**src/rtl/hdlc_rx_deframer.sv**
```systemverilog
// HDLC receive front end: flag/abort detection on an 8-bit window, zero
// de-stuffing, LSB-first byte assembly and frame-level status pulses.
`timescale 1ns/1ps
module hdlc_rx_deframer #(
  parameter logic [7:0] FLAG_PATTERN = 8'h7E,
  parameter int         ABORT_ONES   = 7
) (
  input  logic       Clk,
  input  logic       Rst,
  input  logic       Rx,
  input  logic       RxEN,
  output logic       Rx_FlagDetect,
  output logic       Rx_AbortDetect,
  output logic       Rx_ValidFrame,
  output logic       Rx_AbortSignal,
  output logic [7:0] Rx_Data,
  output logic       Rx_WrByte,
  output logic       Rx_EoF,
  output logic       Rx_FrameError
);
  // state  | meaning
  // S_IDLE | hunting for an opening flag
  // S_SYNC | flag seen, waiting out the flag bits still in the window
  // S_FRAME| delivering de-stuffed data bits
  typedef enum logic [1:0] {S_IDLE, S_SYNC, S_FRAME} state_t;

  localparam int            OW       = $clog2(ABORT_ONES + 2);
  localparam logic [OW-1:0] ONES_TC  = OW'(ABORT_ONES);
  localparam logic [OW-1:0] ONES_SAT = OW'(ABORT_ONES + 1);

  state_t          r_state, w_state_nxt;
  logic [7:0]      r_win;
  logic            r_dbit;
  logic [OW-1:0]   r_ones;
  logic            r_flag, r_abort;
  logic [2:0]      r_tmr;
  logic [2:0]      r_run;
  logic [2:0]      r_bcnt;
  logic [6:0]      r_sh;
  logic [7:0]      r_data;
  logic            r_wr, r_eof, r_fe, r_abort_sig, r_wrote;

  logic w_flag_win, w_abort_win, w_drop;
  logic w_tmr_load, w_deliver, w_eof, w_fe, w_abort_sig, w_valid;

  assign w_flag_win  = (r_win == FLAG_PATTERN);
  assign w_abort_win = (r_ones == ONES_TC);
  assign w_drop      = !r_dbit && (r_run == 3'd5);

  always_comb begin
    w_state_nxt = r_state;
    w_tmr_load  = 1'b0;
    w_deliver   = 1'b0;
    w_eof       = 1'b0;
    w_fe        = 1'b0;
    w_abort_sig = 1'b0;
    if (!RxEN) begin
      w_state_nxt = S_IDLE;
    end else if (r_abort) begin
      w_state_nxt = S_IDLE;
      w_abort_sig = (r_state == S_FRAME);
    end else if (r_flag) begin
      w_state_nxt = S_SYNC;
      w_tmr_load  = 1'b1;
      if (r_state == S_FRAME) begin
        w_eof = 1'b1;
        w_fe  = (r_bcnt != 3'd0) || !r_wrote;
      end
    end else begin
      case (r_state)
        S_SYNC: begin
          if (r_tmr == 3'd0) begin
            w_state_nxt = S_FRAME;
            w_deliver   = 1'b1;
          end
        end
        S_FRAME: w_deliver = 1'b1;
        default: ;
      endcase
    end
  end

  // The sync terminal cycle already carries the first data bit, so it counts as in-frame.
  assign w_valid = (r_state == S_FRAME) ||
                   ((r_state == S_SYNC) && (r_tmr == 3'd0) && !r_flag && !r_abort);

  always_ff @(posedge Clk or negedge Rst) begin
    if (!Rst) r_state <= S_IDLE;
    else      r_state <= w_state_nxt;
  end

  always_ff @(posedge Clk or negedge Rst) begin
    if (!Rst) begin
      r_win       <= '1;
      r_dbit      <= 1'b0;
      r_ones      <= '0;
      r_flag      <= 1'b0;
      r_abort     <= 1'b0;
      r_tmr       <= 3'd0;
      r_run       <= 3'd0;
      r_bcnt      <= 3'd0;
      r_sh        <= 7'd0;
      r_data      <= 8'h00;
      r_wr        <= 1'b0;
      r_eof       <= 1'b0;
      r_fe        <= 1'b0;
      r_abort_sig <= 1'b0;
      r_wrote     <= 1'b0;
    end else begin
      r_win   <= {Rx, r_win[7:1]};
      r_dbit  <= r_win[0];
      if (!Rx)                    r_ones <= '0;
      else if (r_ones != ONES_SAT) r_ones <= r_ones + 1'b1;
      r_flag  <= RxEN && w_flag_win && !w_abort_win;
      r_abort <= RxEN && w_abort_win;

      if (w_tmr_load)                            r_tmr <= 3'd7;
      else if (r_state == S_SYNC && r_tmr != 0)  r_tmr <= r_tmr - 3'd1;

      r_wr <= 1'b0;
      if (w_tmr_load || w_state_nxt == S_IDLE) begin
        r_run   <= 3'd0;
        r_bcnt  <= 3'd0;
        r_wrote <= 1'b0;
      end else if (w_deliver) begin
        if (w_drop) begin
          r_run <= 3'd0;
        end else begin
          r_run  <= r_dbit ? r_run + 3'd1 : 3'd0;
          r_sh   <= {r_dbit, r_sh[6:1]};
          r_bcnt <= r_bcnt + 3'd1;
          if (r_bcnt == 3'd7) begin
            r_data  <= {r_dbit, r_sh};
            r_wr    <= 1'b1;
            r_wrote <= 1'b1;
          end
        end
      end

      r_eof       <= w_eof;
      r_fe        <= w_fe;
      r_abort_sig <= w_abort_sig;
    end
  end

  assign Rx_FlagDetect  = r_flag;
  assign Rx_AbortDetect = r_abort;
  assign Rx_ValidFrame  = w_valid;
  assign Rx_AbortSignal = r_abort_sig;
  assign Rx_Data        = r_data;
  assign Rx_WrByte      = r_wr;
  assign Rx_EoF         = r_eof;
  assign Rx_FrameError  = r_fe;
endmodule

```
**config.mk**
```make
export PLATFORM = asap7
export DESIGN_NAME = hdlc_rx_deframer
export DESIGN_NICKNAME = d
export VERILOG_FILES = /design/src/rtl/hdlc_rx_deframer.sv
export SDC_FILE = /design/constraint.sdc
export NUM_CORES = 1
export LEC_CHECK = 0
export BUFFER_PORTS_ARGS = -buffer_cell BUFx2_ASAP7_75t_R
export CAP_MARGIN = 20
export CORE_MARGIN = 1
export CORE_UTILIZATION = 38
export CORNER = BC
export CTS_CLUSTER_SIZE = 16
export DETAILED_ROUTE_END_ITERATION = 6
export GPL_TIMING_DRIVEN = 1
export SETUP_SLACK_MARGIN = 5.0
export SYNTH_ARGS = -nofsm -noshare
export SYNTH_HDL_FRONTEND = slang
export SYNTH_SLANG_ARGS = --single-unit
```
**constraint.sdc**
```tcl
# times in ps, capacitances in fF
create_clock -name Clk -period 210 [get_ports Clk]
set_input_delay 21 -clock Clk [delete_from_list [all_inputs] [get_ports Clk]]
set_output_delay 21 -clock Clk [all_outputs]
set_load 2 [all_outputs]
```
==> results.md, run 1 <==
- Sequential area share after synthesis: 0.5837
- Die area: 118.1 sq um
- Commonest cells after routing, fill and taps aside: 46 x DFFASRHQNx1, 46 x TIEHIx1, 39 x INVx1, 26 x BUFx2, 15 x OA21x2
- Core area: 76.05 sq um
- Synthesized area: 29.87 sq um
- Synth warn: 1
- Post-CTS sizing: 0
- Flops & latches, synth: 46
- Net Sw Frac: 0.2928
- Final period util: 0.9246
- Post-route ant nets: 0
- Vias/cell: 5.423
- Area occupied by multi-input gates: 9.754 sq um
- Number of global-route vias before repair: 1698
- Row cnt: 32
- Synth cell types: 27
- Max Slew Vio Count: 0
- CP max-delay cell: DFFASRHQNx1
- Slowest stage delay, CP: 63 ps
- Worst Hold Class: in -> async
- GRT Overall Usage: 0.04717
- Seq. cell area: 17.44 sq um
- Fillcell total: 430
- Drt pass-1 iters: 3
- Hold Vio Cnt, Final: 0
- Setup Skew: 4.029 ps
- Max transition margin: 0.5737
- TritonCTS buffer count: 5
- Final Setup Violations: 0
- CTS tree: done
- Int Power: 332.8 uW
- Avg WL per Cell: 1.311 um
- Buf+Inv Stages, Crit Path: 0
- Hold_ws: 1.402 ps
- Max_cap viols: 0
- Worst-path maximum fanout: 7
- Area Growth Syn to Fin: 20.50%
- CP startpoint kind: register
- Starting Density: 0.3928
- # IOs: 19
- Clock Power Share: 0.440
- Total power: 470.6 uW
- Total gr overflow: 0
- Clock transition at path regs: 31 ps
- Crit-path cells: NAND3x1, NOR3x1, NOR2x1, AND4x1, AO21x1
- Pin count of the biggest net entering global routing: 41
- Final WL: 434 um
- Cells after Synth: 194
- Root Driver: BUFx2
- Psw: 137.8 uW
- DP HPWL: 318.3 um
- Total number of vias: 1795
- Unrepaired setup endpoints after global routing: false
- Die height: 10.87 um
- Max clock buf depth: 2
- Die W: 10.87 um
- Comb power frac: 0.078
- IO Port Bufs: 18
- CP required: 238 ps
- Core Util, Final: 0.4734
- Slack of the critical path: 15.84 ps
- Run status: completed
- Critical path launch point: Rx_AbortDetect
- Crit path max-delay family: simple AND/OR/NAND/NOR gates
- Max frequency: 5150 MHz
- Final Wtd Congestion: 0.5418
- Setup tns final: 0 ps
- Setup Slack @ Placement: 21.63 ps
- Setup CP Type: reg -> reg
- Number of diodes: 0
- Clk sinks: 46
- Tmin final: 194.2 ps
- DR DRC count: 0
- Avg Cell Area, Syn: 0.1540 sq um
- Register share of total power: 0.483
- VDD IR max: 0.004596 V
- Clock Latency Late Sink: 41 ps
- Global-route wire length before repair: 737 um
- CP arrival: 222 ps
- Power per cell area: 13070 mW/mm^2
- Leak pwr: 0.01741 uW
- Slew @ Worst Pin: 136.4 ps
- Critical path endpoint category: register
- Share of layout cells above drive strength 1: 0.2547
- Nets: 270
- Htree depth: 2
- Initial DRC count: 86
- RR Startpoint: Rx_AbortDetect
## cell type report
class / count / share of cell area
sequential: 46 / 0.4844
multi-input combinational: 98 / 0.2710
timing repair buffer: 30 / 0.06440
tie: 46 / 0.05589
tap: 64 / 0.05184
inverter: 39 / 0.04739
clock buffer: 7 / 0.02309
clock inverter: 1 / 0.002025
## state kept, by name (all words and copies together), names as in the netlist, 2 cells and up
signal and cells:
Rx_Data 8, r_run 3, r_tmr 3, r_ones 4, r_sh 7, r_state 2
r_bcnt 3, r_win 8
## synthesized netlist by cell type (all sizes together)
library cell   n  share of area
AND2           7          0.020
AND3           9          0.026
AND4           5          0.017
AND5           2         0.0078
AO21          11          0.032
AOI21          3          0.012
BUF           10          0.031
DFFASRHQN     46           0.58
INV           39          0.057
NAND2         11          0.032
NAND3          1         0.0054
NOR2           4          0.014
NOR3           2          0.011
OA21          15          0.051
OA211          3          0.012
OAI21          6          0.023
OR2            2         0.0059
OR3           12          0.035
OR4            2         0.0068
OR5            1         0.0039
TIEHI          1         0.0015
XNOR2          1         0.0054
XOR2           1         0.0054
## cells by family after synthesis
kind of cell / after synthesis / share of synthesized area
simple gates: 58 / 0.1855
buf+inv: 49 / 0.08834
compound gates: 38 / 0.1303
other cells: 1 / 0.001464
xor+xnor: 2 / 0.01074
flops: 46 / 0.5837
## worst reg2reg max path: cells and delay by family (launching register included)
| kind | cells | stage delay, ps |
|---|---|---|
| and+or+nand+nor | 4 | 107 |
| DFF | 1 | 63 |
| AOI/OAI and AO/OA | 1 | 12 |
## routing by layer
layer / up-vias / wire [um] / track usage
M2: 1013 / 187 / 0.1076
M1: 717 / - / -
M3: 49 / 211 / 0.08899
M5: 0 / 12 / 0.01597
M7: - / 0 / 0
M6: 0 / 0 / 0
M4: 16 / 22 / 0.01939
## stage by stage
stage,area [sq um],cells
2_1_floorplan,31.84,239
3_3_place_gp,34.88,320
3_5_place_dp,34.88,320
4_1_cts,36.00,331
5_1_grt,36.00,331
6_report,36.00,331
## path summary, 6_finish.rpt
check | endpoint | slack [ps] | depth (start not counted)
setup / recovery | r_run[2] | 16 | 5
hold / removal | Rx_Data[4] | 1 | 1
setup reg to reg | r_run[2] | 16 | 5
hold reg to reg | r_dbit | 31 | 1
max in group asynchronous | r_state[1] | 143 | 2
min in group Clk | r_ones[2] | 2 | 3
## power groups by stage
stage | Combinational (uW) | Clock [uW] | Sequential [uW]
2_1_floorplan | 27.2 | 0 | 232
6_report | 36.5 | 207 | 227
4_1_cts | 36.5 | 211 | 227
3_5_place_dp | 35.3 | 0 | 234
5_1_grt | 39.2 | 219 | 228
3_3_place_gp | 35.1 | 0 | 234
## repair_timing
| item | in CTS | in global routing |
|---|---|---|
| setup buffers | 0 | 0 |
| endpoints found under the hold margin | 7 | 0 |
| hold buffers | 3 | 0 |
(Power assumes the default switching activity.)
==> inputs of run 2 (changes only) <==
- BUFFER_PORTS_ARGS: -buffer_cell BUFx2_ASAP7_75t_R -> -buffer_cell BUFx4_ASAP7_75t_R
==> run 2 against run 1 <==
  * The run now ends with negative hold slack unresolved
  * Core utilization grew 0.82 points
  * Die area unchanged
  * Sequential share of layout area fell by 0.83 points
  * Via count increased by 3.6%
  * Critical path depth fell by 1
  * Sequential cell count stayed put
==> results.md, run 2 (same netlist as run 1, synthesis figures left out) <==
- Max_cap viols: 0 (unchanged)
- Finished Cell Area: 36.63 sq um (+1.7%)
- Register share of total power: 0.521 (+0.038)
- Worst Hold Class: in -> async
- Total number of vias: 1859 (+3.6%)
- Clock Latency Late Sink: 42 ps (about the same)
- Max clock buf depth: 2 (unchanged)
- Initial DRC count: 46 (-47%)
- Tmin final: 199.3 ps (+5.129 ps)
- DP Cell Count: 321 (+0.31%)
- Hold_ws: -3.266 ps (-4.668 ps)
- Critical path endpoint category: primary output
- Leak pwr: 0.01850 uW (+6.3%)
- Setup CP Type: reg -> out
- Global-route wire length before repair: 783 um (+6.2%)
- DRT M2 WL: 178 um (-4.8%)
- CP startpoint kind: register
- Net Sw Frac: 0.3255 (+0.03271)
- Worst-path maximum fanout: 5 (-2)
- Final period util: 0.9490 (+0.02442)
- VDD IR max: 0.002716 V (-41%)
- Crit path max-delay family: flip-flops
- Fillcell total: 403 (-6.3%)
- Routed length on M3: 225 um (+6.6%)
- CP max-delay cell: DFFASRHQNx1
- TritonCTS buffer count: 5 (unchanged)
- Seq. cell area: 17.44 sq um (unchanged)
- Total gr overflow: 0 (unchanged)
- Int Power: 293.5 uW (-12%)
- CP arrival: 178 ps (-44 ps)
- # IOs: 19 (unchanged)
- Nets: 273 (+1.1%)
- Max frequency: 5018 MHz (-2.6%)
- Crit-path cells: BUFx3, AND3x2, AO21x1, BUFx4
- CP required: 189 ps (-49 ps)
- Max Slew Vio Count: 0 (unchanged)
- Vias/cell: 5.566 (+2.6%)
- Final Wtd Congestion: 0.5483 (+1.2%)
- Number of diodes: 0 (unchanged)
- Buf+Inv Stages, Crit Path: 2 (+2)
- Routed wl M4: 27 um (+23%)
- Comb power frac: 0.087 (+0.009)
- CTS tree: done
- DR DRC count: 0 (unchanged)
- Slowest stage delay, CP: 57 ps (-6 ps)
- Starting Density: 0.3928 (unchanged)
- Avg WL per Cell: 1.329 um (+1.4%)
- Clk sinks: 46 (unchanged)
- Final WL: 444 um (+2.3%)
- Die area: 118.1 sq um (unchanged)
- Area occupied by multi-input gates: 9.769 sq um (+0.15%)
- DP Area: 35.55 sq um (+1.9%)
- Psw: 141.7 uW (+2.8%)
- Post-route ant nets: 0 (unchanged)
- Unrepaired setup endpoints after global routing: true
- Power per cell area: 11880 mW/mm^2 (-9.1%)
- Htree depth: 2 (unchanged)
- Clock Power Share: 0.391 (-0.049)
- Number of global-route vias before repair: 1790 (+5.4%)
- Area Growth Syn to Fin: 22.60%
- Total power: 435.2 uW (-7.5%)
- Max transition margin: 0.6631 (+0.08940)
- Setup tns final: 0 ps (unchanged)
- Run status: complete, but fails checks
- Pin count of the biggest net entering global routing: 47 (+15%)
- R2r setup slk: 12 ps (-4 ps)
- Root Driver: BUFx2
- Drt pass-1 iters: 2 (-1)
- Failing checks: negative hold slack
- Die W: 10.87 um (unchanged)
- Row cnt: 32 (unchanged)
- Final Setup Violations: 0 (unchanged)
- GRT Overall Usage: 0.05004 (+0.002868)
- Slew @ Worst Pin: 107.8 ps (-28.61 ps)
- Share of layout cells above drive strength 1: 0.2667 (+0.01199)
- Core area: 76.05 sq um (unchanged)
- Clock transition at path regs: 30 ps (about the same)
- Non-Filler Instances: 334 (+0.91%)
- Die height: 10.87 um (unchanged)
- DP HPWL: 315.3 um (-0.94%)
- Commonest cells after routing, fill and taps aside: 46 x DFFASRHQNx1, 46 x TIEHIx1, 39 x INVx1, 18 x BUFx4, 15 x OA21x2
- Setup Skew: 4.751 ps (+0.7218 ps)
- Hold Vio Cnt, Final: 3 (+3)
- IO Port Bufs: 18 (unchanged)
==> run 2: cell types whose count changed in the layout (fill, tap and decap cells not counted), sizes merged <==
cell  delta
BUF      +2
INV      +1
==> run 2: worst register-to-register path: cells and delay by family (launching register included) <==
kind	cells	stage delay [ps]
flops	1	58
buf+inv	2	43
simple gates	1	31
compound gates	3	56
==> run 2: final timing paths <==
kind / from / end / cells past startpoint
setup / recovery: r_state[1] / Rx_ValidFrame / 4
hold / removal: Rst / Rx_Data[4] / 2
setup reg to reg: r_state[1] / r_bcnt[2] / 6
hold reg to reg: r_win[2] / r_win[1] / 1
max in group asynchronous: Rst / r_win[3] / 2
min in group Clk: Rx / r_ones[2] / 3
==> run 2: routing by layer <==
layer  track usage  vias up  share of wire
M1               -      723              -
M2          0.1110     1042           0.40
M3         0.09954       76           0.51
M4         0.01839       18          0.061
M5         0.01597        0          0.027
M6               0        0              0
M7               0        -              0
==> run 2: power by group through the flow <==
stage / logic, uW / clock network [uW] / registers (uW)
finish: 38.1 / 170 / 227
global route: 40.8 / 183 / 228
CTS: 38.0 / 174 / 227
detailed placement: 36.3 / 0 / 234
global placement: 36.3 / 0 / 234
floorplan: 27.2 / 0 / 232
==> run 2: repair_timing <==
item	in CTS	in global routing
setup endpoints to repair	0	4
resized for setup	0	1
hold buffers	4	0
setup buffers	0	1
hold endpoints to repair	45	0
==> run 2: stage by stage <==
stage	util	setup WS, ps
floorplan	-	10.71
global placement	0.4674	16.43
detailed placement	0.4674	13.41
CTS	0.4803	6.550
global route	0.4816	4.145
finish	0.4816	10.71
==> run 2: cell type report <==
cell class	instances	area share
multi-input cells	98	0.2667
repair buffers	33	0.08599
tie cells	46	0.05494
well taps	64	0.05096
inverters	39	0.04658
flip-flops and latches	46	0.4761
clock inverters	2	0.003981
clock buffers	6	0.01473
==> inputs of run 3 (changes only) <==
- clock period: 210 -> 215 ps (I/O delays scaled with it)
==> run 3 against run 2 <==
  * The run now ends clean
  * Design area shrank 1.2%
  * Routed wire length is 0.68% lower
  * Sequential cell count did not move
  * Clock skew is 0.48 ps lower
  * Register-to-register slack better by 6 ps
  * Power fell by 7.9%
  * Worst hold slack improved by 7.3 ps
  * Global-route usage down 0.077 points
  * Die area did not move
  * Highest routed layer unchanged
==> results.md, run 3 (same netlist as run 1, synthesis figures left out) <==
- Run status: completed
- Slew @ Worst Pin: 84.52 ps (-23.29 ps)
- Die W: 10.87 um (unchanged)
- Drt pass-1 iters: 3 (+1)
- GRT Overall Usage: 0.04927 (-0.0007698)
- Worst-path maximum fanout: 26 (+21)
- CP max-delay cell: DFFASRHQNx1
- Buf+Inv Stages, Crit Path: 2 (unchanged)
- Post-route ant nets: 0 (unchanged)
- Die area: 118.1 sq um (unchanged)
- Max transition margin: 0.7359 (+0.07278)
- Global-route wire length before repair: 770 um (-1.7%)
- Final period util: 0.9174
- Crit path max-delay family: flip-flops
- Critical path launch point: r_state[1]
- Max_cap viols: 0 (unchanged)
- Unrepaired setup endpoints after global routing: false
- CP arrival: 225 ps (+47 ps)
- Post-CTS sizing: 0 (unchanged)
- Setup tns final: 0 ps (unchanged)
- Power per cell area: 11070 mW/mm^2 (-6.8%)
- Setup CP Type: reg -> reg
- Die height: 10.87 um (unchanged)
- Clock transition at path regs: 30 ps (about the same)
- Finished Cell Area: 36.19 sq um (-1.2%)
- Htree depth: 2 (unchanged)
- # IOs: 19 (unchanged)
- Number of global-route vias before repair: 1704 (-4.8%)
- Row cnt: 32 (unchanged)
- Clk sinks: 46 (unchanged)
- Slowest stage delay, CP: 63 ps (+6 ps)
- Crit-path cells: INVx1, AND5x1, OAI21x1, BUFx6f, OAI21x1, OA211x2
- CP startpoint kind: register
- Commonest cells after routing, fill and taps aside: 46 x DFFASRHQNx1, 46 x TIEHIx1, 39 x INVx1, 18 x BUFx4, 15 x OA21x2
- DP HPWL: 311.1 um (-1.3%)
- Total gr overflow: 0 (unchanged)
- Total number of vias: 1799 (-3.2%)
- Number of diodes: 0 (unchanged)
- TritonCTS buffer count: 5 (unchanged)
- Pin count of the biggest net entering global routing: 47 (unchanged)
- Max frequency: 5070 MHz
- Initial DRC count: 25 (-46%)
- Fillcell total: 426 (+5.7%)
- Hold Vio Cnt, Final: 0 (-3)
- Worst Hold Class: in -> async
- CTS tree: done
- Share of layout cells above drive strength 1: 0.2519 (-0.01479)
- Area Growth Syn to Fin: 21.13%
- Avg WL per Cell: 1.336 um (+0.53%)
- Vias/cell: 5.452 (-2.1%)
- IO Port Bufs: 18 (unchanged)
- Nets: 270 (-1.1%)
- CP required: 243 ps (+54 ps)
- Max Slew Vio Count: 0 (unchanged)
- Starting Density: 0.3928 (unchanged)
- Crit-path most repeated cell: OAI21x1
- Final Setup Violations: 0 (unchanged)
- Final WL: 441 um (-0.68%)
- RR Startpoint: r_state[1]
- DR DRC count: 0 (unchanged)
- Critical path endpoint category: register
- Max clock buf depth: 2 (unchanged)
- VDD IR max: 0.002828 V (+4.1%)
- Clock Latency Late Sink: 41 ps (about the same)
- Final Wtd Congestion: 0.5220 (-4.8%)
- Core area: 76.05 sq um (unchanged)
- DP Area: 35.20 sq um (-0.98%)
- Total power: 400.6 uW (-7.9%)
- Root Driver: BUFx2
- Leak pwr: 0.01788 uW (-3.3%)
- Tmin final: 197.2 ps
- Setup Skew: 4.268 ps (-0.4832 ps)
==> run 3: changes by cell type in the layout (fill, tap and decap cells not counted) <==
| cell | change |
|---|---|
| INVx3 | -2 |
| AND3x2 | -1 |
| BUFx8 | -1 |
| INVx4 | +1 |
| AND3x1 | +1 |
| BUFx2 | +1 |
| BUFx3 | -3 |
==> run 3: worst reg2reg max path: stages, from the launching register on <==
cell and delay [ps]:
DFFASRHQNx1 63, INVx1 15, AND5x1 32, OAI21x1 16, BUFx6f 25, OAI21x1 15, OA211x2 20
==> run 3: stage by stage <==
step / hold slack, ps / utilization / cells / worst slack [ps]
after CTS: 3.644 / 0.4735 / 328 / 7.438
after floorplan: -4.292 / - / 239 / 15.71
final: 4.041 / 0.4758 / 330 / 17.75
after global placement: 30.16 / 0.4628 / 317 / 23.65
after detailed placement: 30.30 / 0.4628 / 317 / 19.75
after global routing: 3.481 / 0.4758 / 330 / 11.50
==> run 3: repair_timing <==
| item | CTS | global route |
|---|---|---|
| setup buffers | 0 | 2 |
| hold endpoints to repair | 45 | 0 |
| hold buffers | 4 | 0 |
| setup endpoints to repair | 0 | 1 |
==> run 3: where the power goes <==
part	switching (uW)	total, uW	internal, uW
logic	23.5	36.2	12.7
registers	6.51	222	215
clock network	102	143	40.8
total	132	401	269
==> run 3: path summary, 6_finish.rpt <==
check | endpoint | slack [ps] | cells after the start
hold / removal | Rx_Data[4] | 4 | 2
hold reg to reg | r_dbit | 31 | 1
setup reg to reg | r_bcnt[2] | 18 | 6
min in group Clk | r_ones[2] | 6 | 3
max in group asynchronous | r_win[1] | 168 | 2
setup / recovery | r_bcnt[2] | 18 | 6
==> run 3: metal layers <==
metal / vias to the layer above / part of all wire / wire, um / track usage
M7: - / 0 / 0 / 0
M6: 0 / 0 / 0 / 0
M5: 0 / 0.029 / 13 / 0.01736
M4: 18 / 0.050 / 22 / 0.01839
M3: 60 / 0.50 / 220 / 0.09208
M2: 1005 / 0.42 / 185 / 0.1147
M1: 716 / - / - / -
==> run 3: final cells by class <==
class,count,area [sq um],area share
inverter,39,1.706,0.04714
sequential,46,17.44,0.4819
multi-input combinational,98,9.754,0.2695
timing repair buffer,30,2.887,0.07977
clock buffer,6,0.4374,0.01209
tap,64,1.866,0.05157
tie,46,2.012,0.05560
clock inverter,1,0.08748,0.002417
